File: src/rtl/tx_header_insert.sv
// rtl/tx_header_insert.sv - Ethernet/IPv4/UDP header builder and 42-byte payload realigner
module tx_header_insert #(
  parameter int DATA_WIDTH = 512,
  parameter int KEEP_WIDTH = DATA_WIDTH / 8,
  parameter int IP_TTL     = 64
) (
  input  logic                  clk,
  input  logic                  rst_n,
  input  logic                  meta_valid,
  output logic                  meta_ready,
  input  logic [47:0]           meta_mac_dst,
  input  logic [47:0]           meta_mac_src,
  input  logic [31:0]           meta_ip_src,
  input  logic [31:0]           meta_ip_dst,
  input  logic [15:0]           meta_l4_src,
  input  logic [15:0]           meta_l4_dst,
  input  logic [15:0]           meta_payload_len,
  input  logic [15:0]           meta_tuser_src,
  input  logic [15:0]           meta_tuser_dst,
  input  logic                  s_axis_tvalid,
  output logic                  s_axis_tready,
  input  logic [DATA_WIDTH-1:0] s_axis_tdata,
  input  logic [KEEP_WIDTH-1:0] s_axis_tkeep,
  input  logic                  s_axis_tlast,
  output logic                  m_axis_tvalid,
  input  logic                  m_axis_tready,
  output logic [DATA_WIDTH-1:0] m_axis_tdata,
  output logic [KEEP_WIDTH-1:0] m_axis_tkeep,
  output logic                  m_axis_tlast,
  output logic [15:0]           m_axis_tuser_size,
  output logic [15:0]           m_axis_tuser_src,
  output logic [15:0]           m_axis_tuser_dst
);

  localparam int HDR_BYTES = 42;
  localparam int HDR_BITS  = HDR_BYTES * 8;
  localparam int LOW_BYTES = KEEP_WIDTH - HDR_BYTES;
  localparam int LOW_BITS  = DATA_WIDTH - HDR_BITS;
  localparam logic [7:0] TTL_B = 8'(IP_TTL);

  typedef enum logic [2:0] {
    S_IDLE,
    S_CSUM,
    S_FIRST,
    S_BODY,
    S_FLUSH
  } state_t;

  state_t state;

  logic [47:0] mac_dst_r;
  logic [47:0] mac_src_r;
  logic [31:0] ip_src_r;
  logic [31:0] ip_dst_r;
  logic [15:0] l4_src_r;
  logic [15:0] l4_dst_r;
  logic [15:0] len_r;
  logic [15:0] tuser_src_r;
  logic [15:0] tuser_dst_r;
  logic [15:0] ip_id_cnt;
  logic [15:0] ip_id_r;
  logic [15:0] csum_r;
  logic [15:0] size_r;

  logic [HDR_BITS-1:0]  carry_data;
  logic [HDR_BYTES-1:0] carry_keep;

  logic [15:0]         total_len;
  logic [15:0]         udp_len;
  logic [31:0]         csum_sum;
  logic [31:0]         csum_f1;
  logic [15:0]         csum_calc;
  logic [HDR_BITS-1:0] hdr;

  logic                  out_free;
  logic                  s_fire;
  logic [HDR_BITS-1:0]   front;
  logic [DATA_WIDTH-1:0] beat_data;
  logic [KEEP_WIDTH-1:0] beat_keep;
  logic                  beat_short;

  logic                  ld_en;
  logic [DATA_WIDTH-1:0] ld_data;
  logic [KEEP_WIDTH-1:0] ld_keep;
  logic                  ld_last;
  state_t                ld_state;

  assign total_len = len_r + 16'd28;
  assign udp_len   = len_r + 16'd8;

  // Checksum word itself is left out of the sum; nine words cannot carry past 20 bits.
  assign csum_sum = 32'h0000_4500 + {16'h0, total_len} + {16'h0, ip_id_r} + 32'h0000_4000
                  + {16'h0, TTL_B, 8'h11}
                  + {16'h0, ip_src_r[31:16]} + {16'h0, ip_src_r[15:0]}
                  + {16'h0, ip_dst_r[31:16]} + {16'h0, ip_dst_r[15:0]};
  assign csum_f1   = {16'h0, csum_sum[15:0]} + {16'h0, csum_sum[31:16]};
  assign csum_calc = ~(csum_f1[15:0] + csum_f1[31:16]);

  assign hdr = {mac_dst_r, mac_src_r, 16'h0800,
                8'h45, 8'h00, total_len, ip_id_r, 16'h4000,
                TTL_B, 8'h11, csum_r, ip_src_r, ip_dst_r,
                l4_src_r, l4_dst_r, udp_len, 16'h0000};

  assign meta_ready    = rst_n && (state == S_IDLE);
  assign out_free      = !m_axis_tvalid || m_axis_tready;
  assign s_axis_tready = rst_n && out_free &&
                         (((state == S_FIRST) && (len_r != 16'd0)) || (state == S_BODY));
  assign s_fire        = s_axis_tvalid && s_axis_tready;

  // Each input beat splits: its first 22 bytes complete the current output beat,
  // the remaining 42 bytes wait in carry for the next one.
  assign front      = (state == S_FIRST) ? hdr : carry_data;
  assign beat_data  = {front, s_axis_tdata[DATA_WIDTH-1 -: LOW_BITS]};
  assign beat_keep  = {{HDR_BYTES{1'b1}}, s_axis_tkeep[KEEP_WIDTH-1 -: LOW_BYTES]};
  assign beat_short = !s_axis_tkeep[KEEP_WIDTH-1-LOW_BYTES];

  always_comb begin
    ld_en    = 1'b0;
    ld_data  = '0;
    ld_keep  = '0;
    ld_last  = 1'b0;
    ld_state = state;
    case (state)
      S_FIRST, S_BODY: begin
        if ((state == S_FIRST) && (len_r == 16'd0)) begin
          if (out_free) begin
            ld_en    = 1'b1;
            ld_data  = {hdr, {LOW_BITS{1'b0}}};
            ld_keep  = {{HDR_BYTES{1'b1}}, {LOW_BYTES{1'b0}}};
            ld_last  = 1'b1;
            ld_state = S_IDLE;
          end
        end else if (s_fire) begin
          ld_en   = 1'b1;
          ld_data = beat_data;
          ld_keep = beat_keep;
          ld_last = s_axis_tlast && beat_short;
          if (!s_axis_tlast)
            ld_state = S_BODY;
          else if (beat_short)
            ld_state = S_IDLE;
          else
            ld_state = S_FLUSH;
        end
      end
      S_FLUSH: begin
        if (out_free) begin
          ld_en    = 1'b1;
          ld_data  = {carry_data, {LOW_BITS{1'b0}}};
          ld_keep  = {carry_keep, {LOW_BYTES{1'b0}}};
          ld_last  = 1'b1;
          ld_state = S_IDLE;
        end
      end
      default: ;
    endcase
  end

  always_ff @(posedge clk) begin
    if (!rst_n) begin
      state             <= S_IDLE;
      mac_dst_r         <= '0;
      mac_src_r         <= '0;
      ip_src_r          <= '0;
      ip_dst_r          <= '0;
      l4_src_r          <= '0;
      l4_dst_r          <= '0;
      len_r             <= '0;
      tuser_src_r       <= '0;
      tuser_dst_r       <= '0;
      ip_id_cnt         <= '0;
      ip_id_r           <= '0;
      csum_r            <= '0;
      size_r            <= '0;
      carry_data        <= '0;
      carry_keep        <= '0;
      m_axis_tvalid     <= 1'b0;
      m_axis_tdata      <= '0;
      m_axis_tkeep      <= '0;
      m_axis_tlast      <= 1'b0;
      m_axis_tuser_size <= '0;
      m_axis_tuser_src  <= '0;
      m_axis_tuser_dst  <= '0;
    end else begin
      if (ld_en) begin
        m_axis_tvalid     <= 1'b1;
        m_axis_tdata      <= ld_data;
        m_axis_tkeep      <= ld_keep;
        m_axis_tlast      <= ld_last;
        m_axis_tuser_size <= size_r;
        m_axis_tuser_src  <= tuser_src_r;
        m_axis_tuser_dst  <= tuser_dst_r;
      end else if (m_axis_tready) begin
        m_axis_tvalid <= 1'b0;
      end

      if (s_fire) begin
        carry_data <= s_axis_tdata[HDR_BITS-1:0];
        carry_keep <= s_axis_tkeep[HDR_BYTES-1:0];
      end

      case (state)
        S_IDLE: begin
          if (meta_valid) begin
            mac_dst_r   <= meta_mac_dst;
            mac_src_r   <= meta_mac_src;
            ip_src_r    <= meta_ip_src;
            ip_dst_r    <= meta_ip_dst;
            l4_src_r    <= meta_l4_src;
            l4_dst_r    <= meta_l4_dst;
            len_r       <= meta_payload_len;
            tuser_src_r <= meta_tuser_src;
            tuser_dst_r <= meta_tuser_dst;
            ip_id_r     <= ip_id_cnt;
            ip_id_cnt   <= ip_id_cnt + 16'd1;
            state       <= S_CSUM;
          end
        end
        S_CSUM: begin
          csum_r <= csum_calc;
          size_r <= len_r + 16'd42;
          state  <= S_FIRST;
        end
        default: state <= ld_state;
      endcase
    end
  end

endmodule

File: config.mk
export PLATFORM = ihp-sg13g2
export DESIGN_NAME = tx_header_insert
export DESIGN_NICKNAME = d
export VERILOG_FILES = /design/src/rtl/tx_header_insert.sv
export SDC_FILE = /design/constraint.sdc
export NUM_CORES = 2
export LEC_CHECK = 0
export ABC_AREA = 1
export BUFFER_PORTS_ARGS = -buffer_cell sg13g2_buf_4
export CAP_MARGIN = 20
export CORE_MARGIN = 30
export CORE_UTILIZATION = 25
export CTS_BUF_LIST = sg13g2_buf_16
export DETAILED_ROUTE_END_ITERATION = 10
export PLACE_DENSITY_LB_ADDON = 0.05
export SKIP_CTS_REPAIR_TIMING = 1
export SYNTH_ARGS = -nofsm -noshare
export SYNTH_HDL_FRONTEND = slang
export SYNTH_SLANG_ARGS = --single-unit
File: constraint.sdc
create_clock -name clk -period 5.48 [get_ports clk]
set_clock_uncertainty 0.05 [all_clocks]
set_input_delay 0.274 -clock clk [delete_from_list [all_inputs] [get_ports clk]]
set_output_delay 0.274 -clock clk [all_outputs]
set_load 0.005 [all_outputs]
==> results by group <==
Outcome
  – Status: finished with violations
  – Failing checks: max-fanout violations

Critical path
  – CP Capture Type: register
  – CP dominant cell by count: nand2_2
  – Slowest CP cell: dfrbpq_1
  – Startpoint Class: register
  – Max incr delay on CP: 0.30 ns
  – Critical path data arrival time: 5.11 ns
  – Setup Crit Path Kind: register to register
  – Max FO, Critical Path: 7
  – CP Data Required Time: 5.75 ns

Floorplanning
  – Overall die width: just over 700 um
  – Die ar.: 504000 um^2
  – Initial Util: 0.252
  – Tap cells: 0
  – Die Span Y: roughly 710 um
  – # rows: 171
  – Placeable Area: 420000 um^2
  – Ports: 1450

Detailed routing
  – DRC errors left: 0
  – Iter 0 DRT Violations: 2270
  – Routed Antenna Nets: 0
  – DR pass1 iterations: 5
  – WL/cell: 38.4 um
  – Vias: 54331
  – Via density: roughly 5.4
  – WL final: 389000 um

Run
  – Max Cap Viol: 0

STA
  – Hold_ws: 0.206 ns
  – Final Setup Violations: 0
  – Hold Vio Cnt, Final: 0
  – Final min period: 4.83 ns
  – Setup TNS: 0 ns
  – Fmax achieved: 207 MHz
  – Relative slew slack: 0.674
  – Fin crit share: 0.882
  – RSZ-0062 raised after global routing: false
  – Max-fanout violation count: 1
  – Fin. max-slew vios: 0
  – Slew @ Worst Pin: 0.818 ns

Synthesis
  – Compound-Gate Fraction of Synth Area: 0.215
  – Register bit count reported by yosys: 1311
  – Post-Syn Area: 106000 um^2
  – XOR/XNOR Fraction of Synth Area: 0.0212
  – Post-synth top flop: dfrbpq_1
  – Post-synthesis sequential area ratio: 0.608
  – Synth Instances: between 6000 and 7000
  – Largest family of logic cells by synthesized area: compound AO/OA/AOI/OAI gates
  – Simple-Gate Fraction of Synth Area: 0.0770
  – Count of different cell masters after synthesis: 35
  – Mux contribution to synthesized area: 0
  – Mean post-synth cell area: 17.1 um^2
  – Yosys Warn Count: 1

Placement
  – Final HPWL DP: 328000 um
  – Global placer's final weighted congestion: 0.602
  – Placed inst area: approximately 140000 um^2
  – Buffers on Ports: 1449

Cells and area
  – Fin nets: 10948
  – Multi-input gate area: 33100 um^2
  – Fin area: 160000 um^2
  – # fillers: about 27000
  – Fraction of layout cells with a size suffix above 1: 0.173
  – Register area: 64200 um^2
  – Fin util: 0.382
  – Area grow syn2layout: 51.6%

Clock tree
  – CTS tree: built
  – TritonCTS Buffers: 213
  – Latest clock arrival within the worst-skew pair: 0.46 ns
  – Htree depth: 5
  – Root Driver: buf_16
  – Clk buf depth: 4
  – Clk slew on worst S/H paths: 0.03 ns
  – Clock Sink Count: 1311

Pwr
  – Net Sw Frac: 0.266
  – Peak VDD IR: 55.5 mV
  – Clock share of power: 0.279
  – Reg power frac: 0.470
  – Leakage: around 17000 nW
  – P_sw: 8.51 mW
  – Int Power: between 20 and 25 mW
  – Combinational Power Share: 0.251
  – Pwr Density: roughly 200 nW/um^2

Global route
  – First-pass GRT wire length: 516000 um
  – Largest net degree at the start of global routing: 17
  – Initial antenna violation count: 27
  – Vias in the first global route: 55897
  – Tot GR Track Use: 0.0950
  – Grt ovf: 0

Hold path
  – Min-Delay Path Class: input pin to register
[cell usage in the layout, fill, tap and decap left out, types with 33 or more instances in the layout]
cell / instances
a21oi_1: 1082
nor3_1: 33
nor2_1: 436
nand2_2: 44
nand3_1: 62
nor2b_1: 36
xnor2_1: 84
dlygate4sd3_1: 819
a22oi_1: 505
o21ai_1: 760
tiehi: 1311
xor2_1: 70
buf_1: 676
buf_16: 217
buf_4: 1451
dfrbpq_1: 1311
inv_1: 740
nand2_1: 374
[power by group through the flow]
stage	logic (mW)	registers [mW]	clock network (mW)
6_report	8.02	15.0	8.93
5_1_grt	8.94	15.1	9.46
4_1_cts	7.69	15.0	9.08
3_5_place_dp	7.65	15.1	0
3_3_place_gp	7.69	15.1	0
2_1_floorplan	5.06	14.9	0
[critical path, delay by kind of cell (launching register included)]
kind	cells	cell delay, ns
simple gates	23	2.50
xor+xnor	7	1.31
compound gates	4	0.45
flops	1	0.30
buf+inv	2	0.07
[synthesized netlist by cell type, types with 4 or more instances]
master	n	area share
a21o_1	8	0.00096
a21oi_1	1082	0.093
a21oi_2	5	0.00069
a221oi_1	23	0.0032
a22oi_1	505	0.052
and2_1	14	0.0012
buf_1	518	0.036
buf_2	10	0.00086
buf_4	8	0.0011
buf_8	8	0.0018
dfrbpq_1	1311	0.61
inv_1	739	0.038
inv_2	15	0.0010
nand2_1	374	0.026
nand2_2	44	0.0045
nand2b_1	9	0.00077
nand3_1	62	0.0053
nand4_1	9	0.00093
nor2_1	436	0.030
nor2_2	8	0.00082
nor2b_1	36	0.0031
nor3_1	33	0.0028
nor4_1	4	0.00041
o21ai_1	760	0.065
xnor2_1	84	0.012
xor2_1	70	0.0096
[routing by layer]
layer,track usage,part of all wire,vias to the layer above,wire length (um)
Metal4,0.000968,0.012,36,4820
Metal2,0.206,0.49,25286,191000
Metal3,0.175,0.50,541,193000
Metal5,0.000173,0.00072,-,281
Metal1,-,-,28468,-
[registers in the layout, indices dropped and copies added, names as in the netlist, 16 cells and up]
| register | count |
|---|---|
| ip_src_r | 32 |
| m_axis_tdata | 512 |
| ip_id_cnt | 16 |
| tuser_src_r | 16 |
| l4_src_r | 16 |
| ip_dst_r | 32 |
| carry_data | 336 |
| ip_id_r | 16 |
| len_r | 16 |
| csum_r | 16 |
| m_axis_tuser_size | 16 |
| carry_keep | 42 |
| l4_dst_r | 16 |
| m_axis_tuser_dst | 16 |
| mac_src_r | 48 |
| m_axis_tkeep | 64 |
| m_axis_tuser_src | 16 |
| tuser_dst_r | 16 |
| mac_dst_r | 48 |
| size_r | 16 |
[worst paths after layout]
kind | startpoint | to | slack (ns) | cells after the start
min reg2reg | carry_data[9] | carry_data[9] | 0.23 | 2
max reg2reg | len_r[2] | csum_r[2] | 0.65 | 36
max | len_r[2] | csum_r[2] | 0.65 | 36
min | meta_valid | state[2] | 0.21 | 5
[per-stage QoR]
step | total power, mW | setup slack [ns] | instances
CTS | 31.8 | 0.646 | 9310
detailed placement | 22.8 | 0.632 | 9092
floorplan | 20.0 | 1.64 | 7503
global route | 33.5 | 0.240 | 10130
finish | 32.0 | 0.645 | 10132
global placement | 22.8 | 0.743 | 9092
[logic make-up after synthesis]
group,count (synthesis)
AOI/OAI and AO/OA,2384
other,1
and+or+nand+nor,1041
buffers and inverters,1302
DFF,1311
xor gates and xnor gates,154
[layout make-up]
class                           instances  share of cell area
Antenna cell                            3            0.000102
Clock buffer                          217              0.0614
Clock inverter                          1           0.0000340
Inverter                              757              0.0260
Multi-Input combinational cell       3579               0.207
Sequential cell                      1311               0.401
Tie cell                             1311              0.0594
Timing Repair Buffer                 2953               0.246
Power figures use the tool's default switching activity.
